==> config.mk <==
export PLATFORM = asap7
export DESIGN_NAME = pushbutton_input_controller
export DESIGN_NICKNAME = d
export VERILOG_FILES = /design/src/rtl/pio_pkg.sv /design/src/rtl/pio_debounce_bit.sv /design/src/rtl/pushbutton_input_controller.sv
export SDC_FILE = /design/constraint.sdc
export NUM_CORES = 1
export LEC_CHECK = 0
export BUFFER_PORTS_ARGS = -buffer_cell BUFx2_ASAP7_75t_R
export CAP_MARGIN = 15
export CORE_MARGIN = 2
export CORE_UTILIZATION = 47
export CORNER = BC
export CTS_CLUSTER_SIZE = 8
export DETAILED_ROUTE_END_ITERATION = 8
export MAX_ROUTING_LAYER = M5
export PLACE_DENSITY_LB_ADDON = 0.05
export SYNTH_ARGS = -nofsm -noshare
export SYNTH_HDL_FRONTEND = slang
export SYNTH_SLANG_ARGS = --single-unit
==> constraint.sdc <==
# times in ps, capacitances in fF
create_clock -name clk -period 240 [get_ports clk]
set_input_delay 12 -clock clk [delete_from_list [all_inputs] [get_ports clk]]
set_output_delay 12 -clock clk [all_outputs]
set_load 10 [all_outputs]
==> src/rtl/pio_pkg.sv <==
// Shared definitions for the pushbutton/switch input port.
//   ADDR_*  : word addresses of the Avalon-MM register map.
//   EDGE_*  : encodings for the EDGE_TYPE parameter of the input controller.
package pio_pkg;

  localparam logic [1:0] ADDR_DATA     = 2'd0;
  localparam logic [1:0] ADDR_RESERVED = 2'd1;
  localparam logic [1:0] ADDR_IRQMASK  = 2'd2;
  localparam logic [1:0] ADDR_EDGECAP  = 2'd3;

  localparam int unsigned EDGE_RISE = 0;
  localparam int unsigned EDGE_FALL = 1;
  localparam int unsigned EDGE_ANY  = 2;

endpackage

==> src/rtl/pio_debounce_bit.sv <==
// Single-bit debouncer.
// The filtered output follows sync_in only after sync_in has differed from it
// for DEBOUNCE_CYCLES consecutive clocks; shorter glitches are discarded.
// Ports:
//   clk       system clock
//   reset_n   asynchronous active-low reset (filter returns to IDLE_LEVEL)
//   sync_in   already-synchronized input bit
//   filtered  debounced output bit
module pio_debounce_bit #(
  parameter logic        IDLE_LEVEL      = 1'b1,
  parameter logic [15:0] DEBOUNCE_CYCLES = 16'd50000
) (
  input  logic clk,
  input  logic reset_n,
  input  logic sync_in,
  output logic filtered
);

  logic [15:0] cnt_q, cnt_d;
  logic        filt_q, filt_d;

  // Counter only runs while the input disagrees with the filtered value; any
  // agreement (including a glitch returning) restarts it from zero.
  always_comb begin
    cnt_d  = '0;
    filt_d = filt_q;
    if (sync_in != filt_q) begin
      if (cnt_q == DEBOUNCE_CYCLES - 16'd1) begin
        filt_d = sync_in;
      end else begin
        cnt_d = cnt_q + 16'd1;
      end
    end
  end

  always_ff @(posedge clk or negedge reset_n) begin
    if (!reset_n) begin
      cnt_q  <= '0;
      filt_q <= IDLE_LEVEL;
    end else begin
      cnt_q  <= cnt_d;
      filt_q <= filt_d;
    end
  end

  assign filtered = filt_q;

endmodule

==> src/rtl/pushbutton_input_controller.sv <==
// Avalon-MM input port for board pushbuttons/switches.
// Synchronizes WIDTH asynchronous inputs, optionally debounces them, captures
// selected edges into a sticky register and raises a maskable level irq.
// Build option: define PUSHBUTTON_INPUT_DEBOUNCE_EN to insert one
// pio_debounce_bit per input; otherwise the synchronizer output is used as-is.
// Ports:
//   clk, reset_n            clock, asynchronous active-low reset
//   address, chipselect,
//   write_n, writedata      zero-wait-state slave write/select
//   in_port                 asynchronous board inputs
//   readdata                combinational read data (zero-extended)
//   irq                     |(EDGECAPTURE & IRQMASK)
module pushbutton_input_controller
  import pio_pkg::*;
#(
  parameter int unsigned WIDTH           = 4,
  parameter int unsigned EDGE_TYPE       = 1,
  parameter logic        IDLE_LEVEL      = 1'b1,
  parameter logic [15:0] DEBOUNCE_CYCLES = 16'd50000
) (
  input  logic             clk,
  input  logic             reset_n,
  input  logic [1:0]       address,
  input  logic             chipselect,
  input  logic             write_n,
  input  logic [31:0]      writedata,
  input  logic [WIDTH-1:0] in_port,
  output logic [31:0]      readdata,
  output logic             irq
);

  localparam logic [WIDTH-1:0] IdleVec = {WIDTH{IDLE_LEVEL}};

  logic [WIDTH-1:0] sync1_q, sync2_q;
  logic [WIDTH-1:0] filtered;
  logic [WIDTH-1:0] prev_q;
  logic [WIDTH-1:0] edge_set;
  logic [WIDTH-1:0] edgecap_q, edgecap_d;
  logic [WIDTH-1:0] irqmask_q, irqmask_d;
  logic             wr_en;

  // Upper writedata bits are intentionally ignored.
  logic unused_writedata;
  assign unused_writedata = ^writedata;

  always_ff @(posedge clk or negedge reset_n) begin
    if (!reset_n) begin
      sync1_q <= IdleVec;
      sync2_q <= IdleVec;
    end else begin
      sync1_q <= in_port;
      sync2_q <= sync1_q;
    end
  end

`ifdef PUSHBUTTON_INPUT_DEBOUNCE_EN
  for (genvar i = 0; i < WIDTH; i++) begin : gen_debounce
    pio_debounce_bit #(
      .IDLE_LEVEL      (IDLE_LEVEL),
      .DEBOUNCE_CYCLES (DEBOUNCE_CYCLES)
    ) u_debounce (
      .clk      (clk),
      .reset_n  (reset_n),
      .sync_in  (sync2_q[i]),
      .filtered (filtered[i])
    );
  end
`else
  logic [15:0] unused_debounce_cycles;
  assign unused_debounce_cycles = DEBOUNCE_CYCLES;
  assign filtered = sync2_q;
`endif

  always_comb begin
    edge_set = '0;
    case (EDGE_TYPE)
      EDGE_RISE: edge_set = filtered & ~prev_q;
      EDGE_FALL: edge_set = ~filtered & prev_q;
      default:   edge_set = filtered ^ prev_q;
    endcase
  end

  assign wr_en = chipselect & ~write_n;

  // Clear is applied before set so a same-cycle capture keeps the bit high.
  always_comb begin
    edgecap_d = edgecap_q;
    irqmask_d = irqmask_q;
    if (wr_en && address == ADDR_EDGECAP) begin
      edgecap_d = edgecap_q & ~writedata[WIDTH-1:0];
    end
    if (wr_en && address == ADDR_IRQMASK) begin
      irqmask_d = writedata[WIDTH-1:0];
    end
    edgecap_d = edgecap_d | edge_set;
  end

  always_ff @(posedge clk or negedge reset_n) begin
    if (!reset_n) begin
      prev_q    <= IdleVec;
      edgecap_q <= '0;
      irqmask_q <= '0;
    end else begin
      prev_q    <= filtered;
      edgecap_q <= edgecap_d;
      irqmask_q <= irqmask_d;
    end
  end

  always_comb begin
    readdata = '0;
    case (address)
      ADDR_DATA:    readdata[WIDTH-1:0] = filtered;
      ADDR_IRQMASK: readdata[WIDTH-1:0] = irqmask_q;
      ADDR_EDGECAP: readdata[WIDTH-1:0] = edgecap_q;
      default:      readdata = '0;
    endcase
  end

  assign irq = |(edgecap_q & irqmask_q);

endmodule
==> metrics.md, run 1 <==
| Metric | Value |
|---|---|
| Status | finished, final reports clean |
| Antenna Nets Post-Route | 0 |
| Via count | roughly 980 |
| CTS Buffer Depth | 2 |
| Root Driver | BUFx2 |
| Lkg Pwr | slightly below 7 nW |
| Vias in the first global route | 993 |
| Most frequent cells in the layout | BUFx2 (40), TIELOx1 (28), DFFASRHQNx1 (20), TIEHIx1 (20), INVx1 (18) |
| Mean routed wirelength per cell | 1.467 um |
| Final WL | ~290 um |
| Setup TNS | 0 ps |
| Port bufs | 18 |
| Pins Over Slew Limit | 0 |
| FF+latch area | about 7.6 um2 |
| Peak supply drop | about 7 mV |
| Worst Skew | between 0.2 and 0.3 ps |
| Post-Syn Instances | between 100 and 150 |
| Post-synthesis register bit count | 20 |
| Mapped cell area | about 15 um2 |
| Drt first pass iters | 2 |
| Post-route minimum period | between 150 and 200 ps |
| Worst hold margin | 4.993 ps |
| TritonCTS clock tree | built |
| Total track usage | roughly 5.3% |
| # H-tree levels | 1 |
| CP arrival | 167 ps |
| Largest net degree at the start of global routing | 16 |
| Fillcell total | about 170 |
| Layout area overhead | 24.97% |
| Antenna Cells | 0 |
| Ys Warns | 1 |
| Num CTS Buffers | 3 |
| Worst hold path type | input pin to flop |
| CP Max Fanout | 4 |
| Seq/Total Area, Yosys | 51.95% |
| RSZ-0062 raised after global routing | false |
| Final period util | 74.70% |
| Crit start category | flop |
| Global-route wire length before repair | ~460 um |
| Fmax | approximately 5600 MHz |
| CP Capture Type | output pin |
| Max Cap Viol | 0 |
| Average instance area after synthesis | ~0.14 um2 |
| Worst-path clk slew | between 20 and 25 ps |
| Pwr/cell area | ~15000 nW/um2 |
| Most common cell after layout, fill and taps aside | BUFx2 |
| Netlist cell types | 19 |
| Final setup margin | between 60 and 70 ps |
| Inst Count DP | around 180 |
| Setup Slack @ Placement | about 100 ps |
| Vias/cell | approximately 4.9 |
| Die Y-Extent | 9.572 um |
| Detailed placer's ending HPWL | approximately 240 um |
| Ports | 75 |
| Initial Util | 49.07% |
| Fin. Hold Viols | 0 |
| Drt drc | 0 |
| Layout Cells excl Fill | roughly 200 |
| Count of final setup violators | 0 |
| Layout cell share with drive strength beyond 1 | about a third |
| Die Area | just over 90 um2 |
| Num rows | 20 |
| Initial DRC count | 14 |
| Post-CTS setup buffer count | 0 |
| Crit path required time | 228 ps |
| Area of the multi-input gates | ~3.7 um2 |
| Slew @ Worst Pin | 55.26 ps |
| Total clock sinks | 20 |
| Critical setup path kind | flop to output pin |
| Routability congestion estimate | roughly 0.54 |
| Clock latency on the worst-skew pair | ~33 ps |
| Core ar. | ~30 um2 |
| Grt ovf | 0 |
| Max_slew headroom | between 80% and 90% |
| Final #Nets | around 200 |
| Die Width | approximately 9.6 um |
[repair_timing]
item                                   CTS  global route
resized for setup                        0             0
hold buffers                            19             0
endpoints found under the hold margin   28             0
[sequential cells by signal, summed over array words and instances (netlist names)]
name and cells:
sync1_q 4, prev_q 4, edgecap_q 4, filtered 4, irqmask_q 4
[synth_stat cells (all sizes together)]
library cell  count  area [um2]
AO221             1      0.1458
OAI22             1      0.1458
TIELO             1     0.04374
OAI21             4      0.4666
OR5               4      0.4666
AO21              4      0.3499
TIEHI             1     0.04374
NAND2             4      0.3499
NOR2              1     0.08748
DFFASRHQN        20       7.582
INV              18      0.7873
OA211             4      0.4666
BUF              30       2.449
OA22              4      0.5832
OA21              4      0.4082
AND4              2      0.2187
[cells by family after synthesis]
kind of cell / count (synthesis) / synth area share (%)
AO/OA/AOI/OAI: 22 / 17.58
buffers and inverters: 48 / 22.18
flip-flops: 20 / 51.95
other: 2 / 0.5994
AND/OR/NAND/NOR: 11 / 7.692
[critical path, cell delays in order, from the launching register on]
cell	delay, ps
DFFASRHQNx1	57
NAND2x1	8
OA211x2	26
AO21x1	16
BUFx2	25
[per-layer routing]
| layer | GRT usage, % | routed length [um] |
|---|---|---|
| M7 | - | 0 |
| M6 | - | 0 |
| M5 | 2.801 | 36 |
| M4 | 2.492 | 36 |
| M3 | 7.301 | 121 |
| M2 | 7.470 | 97 |
[cell type report]
cell class	count	share of cell area, %
multi-input cells	33	20.22
flip-flops and latches	20	41.57
inverters	18	4.317
repair buffers	37	14.79
tie cells	48	11.51
well taps	40	6.395
clock buffers	3	1.199
[path summary, 6_finish.rpt]
kind / slack, ps / end / cells after the start / startpoint
min: 5 / edgecap_q[3] / 4 / writedata[3]
max in group asynchronous: 191 / edgecap_q[1] / 4 / reset_n
min in group asynchronous: 8 / prev_q[3] / 3 / reset_n
max: 61 / readdata[0] / 4 / edgecap_q[0]
min reg2reg: 32 / filtered[0] / 1 / sync1_q[0]
max reg2reg: 139 / edgecap_q[0] / 2 / edgecap_q[0]
[power by group]
group          internal, mW  total (mW)  switching [mW]
registers             0.115       0.120         0.00511
clock network        0.0172      0.0528          0.0357
logic                0.0268      0.0978          0.0709
[stage by stage]
step	power [mW]	area, um2	util, %
2_1_floorplan	0.2115	16.61	-
3_3_place_gp	0.2137	16.64	55.93
3_5_place_dp	0.2140	16.64	55.93
4_1_cts	0.2719	18.24	61.32
5_1_grt	0.2802	18.24	61.32
6_report	0.2709	18.24	61.32
Power figures use the tool's default switching activity.
==> run 2, diff against run 1 <==
--- a/config.mk
+++ b/config.mk
@@ -8,7 +8,7 @@
 export BUFFER_PORTS_ARGS = -buffer_cell BUFx2_ASAP7_75t_R
 export CAP_MARGIN = 15
 export CORE_MARGIN = 2
-export CORE_UTILIZATION = 47
+export CORE_UTILIZATION = 39
 export CORNER = BC
 export CTS_CLUSTER_SIZE = 8
 export DETAILED_ROUTE_END_ITERATION = 8
==> constraint.sdc (replaced) <==
# times in ps, capacitances in fF
create_clock -name clk -period 160 [get_ports clk]
set_input_delay 8 -clock clk [delete_from_list [all_inputs] [get_ports clk]]
set_output_delay 8 -clock clk [all_outputs]
set_load 10 [all_outputs]
==> run 2 against run 1 <==
Against the previous run: hold slack worse by 3.2 ps; first-iteration DRC count grew to 2.5 times the previous value; cell count is 7.5% higher; largest power group unchanged.
==> metrics.md, run 2 (synthesis gave the netlist of run 1 again) <==
| Metric | Value |
|---|---|
| Slowest CP cell | DFFASRHQNx1 |
| Layout cell share with drive strength beyond 1 | approximately 38% |
| Drt drc | 0 |
| Num CTS Buffers | 3 |
| CP Capture Type | output pin |
| Fillcell total | between 200 and 250 |
| Pins Over Slew Limit | 0 |
| CP Max Fanout | 2 |
| Initial Util | between 40 and 50% |
| Combinational Power Share | about two fifths |
| RSZ-0062 raised after global routing | true |
| Lkg Pwr | approximately 8.3 nW |
| Total track usage | 5.034% |
| Reg power frac | 42.0% |
| CP arrival | ~150 ps |
| Final period util | between 90% and 100% |
| Pwr/cell area | between 20000 and 25000 nW/um2 |
| Clock latency on the worst-skew pair | roughly 33 ps |
| Worst Skew | approximately 0.41 ps |
| Worst path buffer plus inverter count | 2 |
| Total clock sinks | 20 |
| Worst-path clk slew | about 23 ps |
| Post-route minimum period | around 160 ps |
| Most frequent cells in the layout | BUFx2 (38), TIELOx1 (28), DFFASRHQNx1 (20), TIEHIx1 (20), INVx1 (18) |
| Grt M4 use | between 1.5 and 2% |
| Initial DRC count | 35 |
| Register-to-Register Path Depth | 4 |
| CTS Buffer Depth | 2 |
| Num rows | 22 |
| CP delay by family, top | flip-flops |
| Final WL | 312 um |
| Cell area after layout | roughly 20 um2 |
| Via count | 1028 |
| Detailed placer's ending HPWL | around 250 um |
| Mean routed wirelength per cell | approximately 1.5 um |
| Die Width | about 10 um |
| Vias in the first global route | approximately 1000 |
| Antenna Nets Post-Route | 0 |
| Internal cell power | approximately 250 uW |
| Crit start category | flop |
| Hold Crit Depth | 4 |
| Slew @ Worst Pin | about 59 ps |
| Critical setup path kind | flop to output pin |
| Worst hold margin | about 1.8 ps |
| Peak supply drop | between 4 and 5 mV |
| Root Driver | BUFx2 |
| Crit path required time | around 150 ps |
| M3 Use GR | under 10% |
| Layout area overhead | 34.56% |
| Max Cap Viol | 0 |
| Antenna Cells | 0 |
| Status | finished, final reports clean |
| Core ar. | 35.93 um2 |
| M2 GRT Util | under 10% |
| Largest net degree at the start of global routing | 16 |
| Drt first pass iters | 3 |
| Post-DP Area | approximately 17 um2 |
| Cells along the critical path | INVx1 > OA211x2 > AO21x1 > BUFx6f |
| Max_slew headroom | about four fifths |
| Final #Nets | roughly 210 |
| CP peak stage delay | approximately 47 ps |
| Global-route wire length before repair | 492 um |
| Count of final setup violators | 0 |
| Vias/cell | between 4 and 5 |
| Fmax | roughly 6300 MHz |
| Setup TNS | 0 ps |
| Psw | 171.9 uW |
| TritonCTS clock tree | built |
| Sw Share | approximately two fifths |
| Grt ovf | 0 |
| Clk pwr share | a little under a fifth |
| Die Area | approximately 100 um2 |
| Most common cell after layout, fill and taps aside | BUFx2 |
| Port bufs | 18 |
| Critical Path Stages | 4 |
| Most Crowded Layer GR | M2 |
| Worst hold path type | input pin to flop |
| # H-tree levels | 1 |
| Die Y-Extent | about 10 um |
| Routability congestion estimate | about 0.53 |
| Ports | between 70 and 80 |
| Fin. Hold Viols | 0 |
[run 2: changes by cell type in the layout (fill, tap and decap cells not counted), sizes merged]
cell  before  now
BUF       40   51
[run 2: final cells by class]
cell class                      instances  area (um2)  area share, %
Clock buffer                            3      0.2187          1.114
Inverter                               18      0.7873          4.009
Multi-Input combinational cell         33       3.689          18.78
Sequential cell                        20       7.582          38.60
Tap cell                               44       1.283          6.533
Tie cell                               48       2.100          10.69
Timing Repair Buffer                   48       3.980          20.27
[run 2: final timing paths]
path / endpoint / start / slack [ps]
min in group asynchronous: prev_q[3] / reset_n / 5
setup / recovery: readdata[1] / irqmask_q[1] / 2
hold / removal: edgecap_q[2] / writedata[2] / 2
max in group asynchronous: edgecap_q[2] / reset_n / 115
hold reg to reg: filtered[3] / sync1_q[3] / 32
setup reg to reg: edgecap_q[1] / edgecap_q[1] / 46
[run 2: power by group through the flow]
stage / sequential [mW] / combinational, mW / clock [mW]
2_1_floorplan: 0.185 / 0.133 / 0
3_3_place_gp: 0.185 / 0.137 / 0
3_5_place_dp: 0.185 / 0.137 / 0
4_1_cts: 0.179 / 0.166 / 0.0830
5_1_grt: 0.180 / 0.174 / 0.0879
6_report: 0.179 / 0.167 / 0.0796
[run 2: tightest hold or removal path: cells and delay by family]
| family | cells | cell delay, ps |
|---|---|---|
| AO/OA/AOI/OAI | 2 | 18 |
| buffers and inverters | 2 | 23 |
[run 2: per-layer routing]
| layer | share of wire, % | wire length, um |
|---|---|---|
| M2 | 35 | 109 |
| M3 | 44 | 138 |
| M4 | 9.9 | 31 |
| M5 | 11 | 33 |
| M6 | 0 | 0 |
| M7 | 0 | 0 |
[run 2: timing repair]
action / in CTS / in global routing
gates resized for setup: 15 / 0
setup buffers: 6 / 0
setup endpoints to repair: 5 / 5
hold endpoints to repair: 28 / 1
hold buffers: 21 / 1
[run 2: stage by stage]
stage          cells  util (%)  worst slack (ps)  total power [mW]
2_1_floorplan    149         -             30.70            0.3172
5_1_grt          214     54.67            -3.166            0.4413
4_1_cts          213     54.46            0.8398            0.4277
3_5_place_dp     183     47.12             26.21            0.3221
6_report         214     54.67             2.107            0.4257
3_3_place_gp     183     47.12             26.86            0.3216
==> run 3, diff against run 2 <==
--- a/config.mk
+++ b/config.mk
@@ -8,7 +8,7 @@
 export BUFFER_PORTS_ARGS = -buffer_cell BUFx2_ASAP7_75t_R
 export CAP_MARGIN = 15
 export CORE_MARGIN = 2
-export CORE_UTILIZATION = 39
+export CORE_UTILIZATION = 35
 export CORNER = BC
 export CTS_CLUSTER_SIZE = 8
 export DETAILED_ROUTE_END_ITERATION = 8
==> constraint.sdc (replaced) <==
# times in ps, capacitances in fF
create_clock -name clk -period 189 [get_ports clk]
set_input_delay 9.45 -clock clk [delete_from_list [all_inputs] [get_ports clk]]
set_output_delay 9.45 -clock clk [all_outputs]
set_load 10 [all_outputs]
==> run 3 against run 2 <==
Against the previous run: cell count decreased by 4.2%; count of clock-buffer cells in the layout did not move; largest power group unchanged; power is 19% lower; die area increased by 6.8%; hold slack worse by 0.93 ps; register-to-register slack better by 41 ps; first-iteration DRC count decreased by 77%; global-route usage fell by 0.37 points; utilization decreased by 8.1 points; sequential share of layout area up 2.6 points; critical path type unchanged.
==> metrics.md, run 3 (synthesis gave the netlist of run 1 again) <==
| Metric | Value |
|---|---|
| Pwr/cell area | 18790 nW/um2 |
| Critical setup path kind | flop to output pin |
| Die Y-Extent | roughly 10 um |
| Clock latency on the worst-skew pair | between 30 and 40 ps |
| Total track usage | about 4.7% |
| CTS Buffer Depth | 2 |
| Setup TNS | 0 ps |
| Register-to-Register Path Depth | 2 |
| Layout Cells excl Fill | approximately 210 |
| Layout area overhead | 26.17% |
| Initial Util | between 30 and 40% |
| Post-CTS setup buffer count | 0 |
| Global-route wire length before repair | approximately 490 um |
| Die Area | roughly 110 um2 |
| Post-route minimum period | approximately 180 ps |
| Antenna Nets Post-Route | 0 |
| Routability congestion estimate | ~0.54 |
| Max Cap Viol | 0 |
| Slew @ Worst Pin | around 59 ps |
| Port bufs | 18 |
| TritonCTS clock tree | built |
| # H-tree levels | 1 |
| Setup Slack @ Placement | slightly above 50 ps |
| Via count | slightly below 1000 |
| Reg power frac | between 40% and 50% |
| Final period util | 94.31% |
| Lkg Pwr | about 6.9 nW |
| Psw | 143.8 uW |
| Detailed placer's ending HPWL | around 260 um |
| CP Max Fanout | 4 |
| Core ar. | just under 40 um2 |
| Inst Count DP | between 150 and 200 |
| Ports | between 70 and 80 |
| Num CTS Buffers | 3 |
| Sw Share | around two fifths |
| CP arrival | about 170 ps |
| Crit path required time | ~180 ps |
| Pins Over Slew Limit | 0 |
| Grt ovf | 0 |
| Status | finished, final reports clean |
| Combinational Power Share | 36.0% |
| Internal cell power | just over 200 uW |
| Antenna Cells | 0 |
| Mean routed wirelength per cell | ~1.5 um |
| Most frequent cells in the layout | BUFx2 (40), TIELOx1 (28), DFFASRHQNx1 (20), TIEHIx1 (20), INVx1 (18) |
| Peak supply drop | ~4.4 mV |
| Worst-path clk slew | 25 ps |
| Worst hold margin | around 0.88 ps |
| RSZ-0062 raised after global routing | false |
| Layout cell share with drive strength beyond 1 | 33.33% |
| Max_slew headroom | between 80% and 90% |
| Drt drc | 0 |
| Total clock sinks | 20 |
| Most common cell after layout, fill and taps aside | BUFx2 |
| Root Driver | BUFx2 |
| Vias/cell | between 4 and 5 |
| Count of final setup violators | 0 |
| Initial DRC count | 8 |
| Final setup margin | between 10 and 15 ps |
| Hold Crit Depth | 4 |
| Fin. Hold Viols | 0 |
| Num rows | 23 |
| CP Capture Type | output pin |
| Worst hold path type | input pin to flop |
| Clk pwr share | 19.8% |
| Tot Pwr | approximately 350 uW |
| Drt first pass iters | 3 |
| Crit start category | flop |
| Largest net degree at the start of global routing | 16 |
| Final WL | 317 um |
| Fmax | between 5000 and 6000 MHz |
| Worst Skew | ~0.37 ps |
| Final #Nets | 203 |
| Die Width | 10.46 um |
| Vias in the first global route | 1013 |
[run 3: area by class of cell]
| class | count | area [um2] |
|---|---|---|
| Fill cell | 210 | 21.16 |
| Sequential cell | 20 | 7.582 |
| Multi-Input combinational cell | 33 | 3.689 |
| Timing Repair Buffer | 37 | 2.697 |
| Tie cell | 48 | 2.100 |
| Tap cell | 46 | 1.341 |
| Inverter | 18 | 0.7873 |
| Clock buffer | 3 | 0.2187 |
[run 3: critical path, cell delays in order (launching register included)]
cell	delay, ps
DFFASRHQNx1	58
NAND2x1	8
OA211x2	26
AO21x1	16
BUFx2	25
[run 3: path summary, 6_finish.rpt]
| path | to | startpoint | slack [ps] |
|---|---|---|---|
| worst max-delay path | readdata[0] | edgecap_q[0] | 11 |
| worst min-delay path | edgecap_q[0] | writedata[0] | 0.9 |
| worst min register to register | filtered[0] | sync1_q[0] | 32 |
| max in group asynchronous | irqmask_q[2] | reset_n | 142 |
| min in group asynchronous | prev_q[3] | reset_n | 6 |
| worst max register to register | edgecap_q[0] | edgecap_q[0] | 87 |
[run 3: power by group through the flow]
stage                     Sequential (mW)  Clock [mW]  Combinational, mW
after floorplan                     0.156           0              0.112
after global placement              0.157           0              0.115
after detailed placement            0.157           0              0.115
after CTS                           0.153      0.0714              0.124
after global routing                0.154      0.0743              0.130
final                               0.153      0.0686              0.124
[run 3: what timing repair did]
action	in CTS	in global routing
resized for setup	0	0
endpoints found under the hold margin	28	0
hold buffers	19	0
[run 3: metal layers]
| layer | vias up | wire length (um) | GRT usage [%] |
|---|---|---|---|
| M1 | 372 | - | - |
| M2 | 501 | 110 | 6.462 |
| M3 | 60 | 147 | 7.287 |
| M4 | 33 | 22 | 1.422 |
| M5 | 0 | 36 | 2.400 |
| M6 | 0 | 0 | - |
| M7 | - | 0 | - |
[run 3: stage by stage]
stage	utilization [%]	area, um2
floorplan	-	16.61
global placement	42.48	16.81
detailed placement	42.48	16.81
CTS	46.54	18.41
global route	46.54	18.41
finish	46.54	18.41
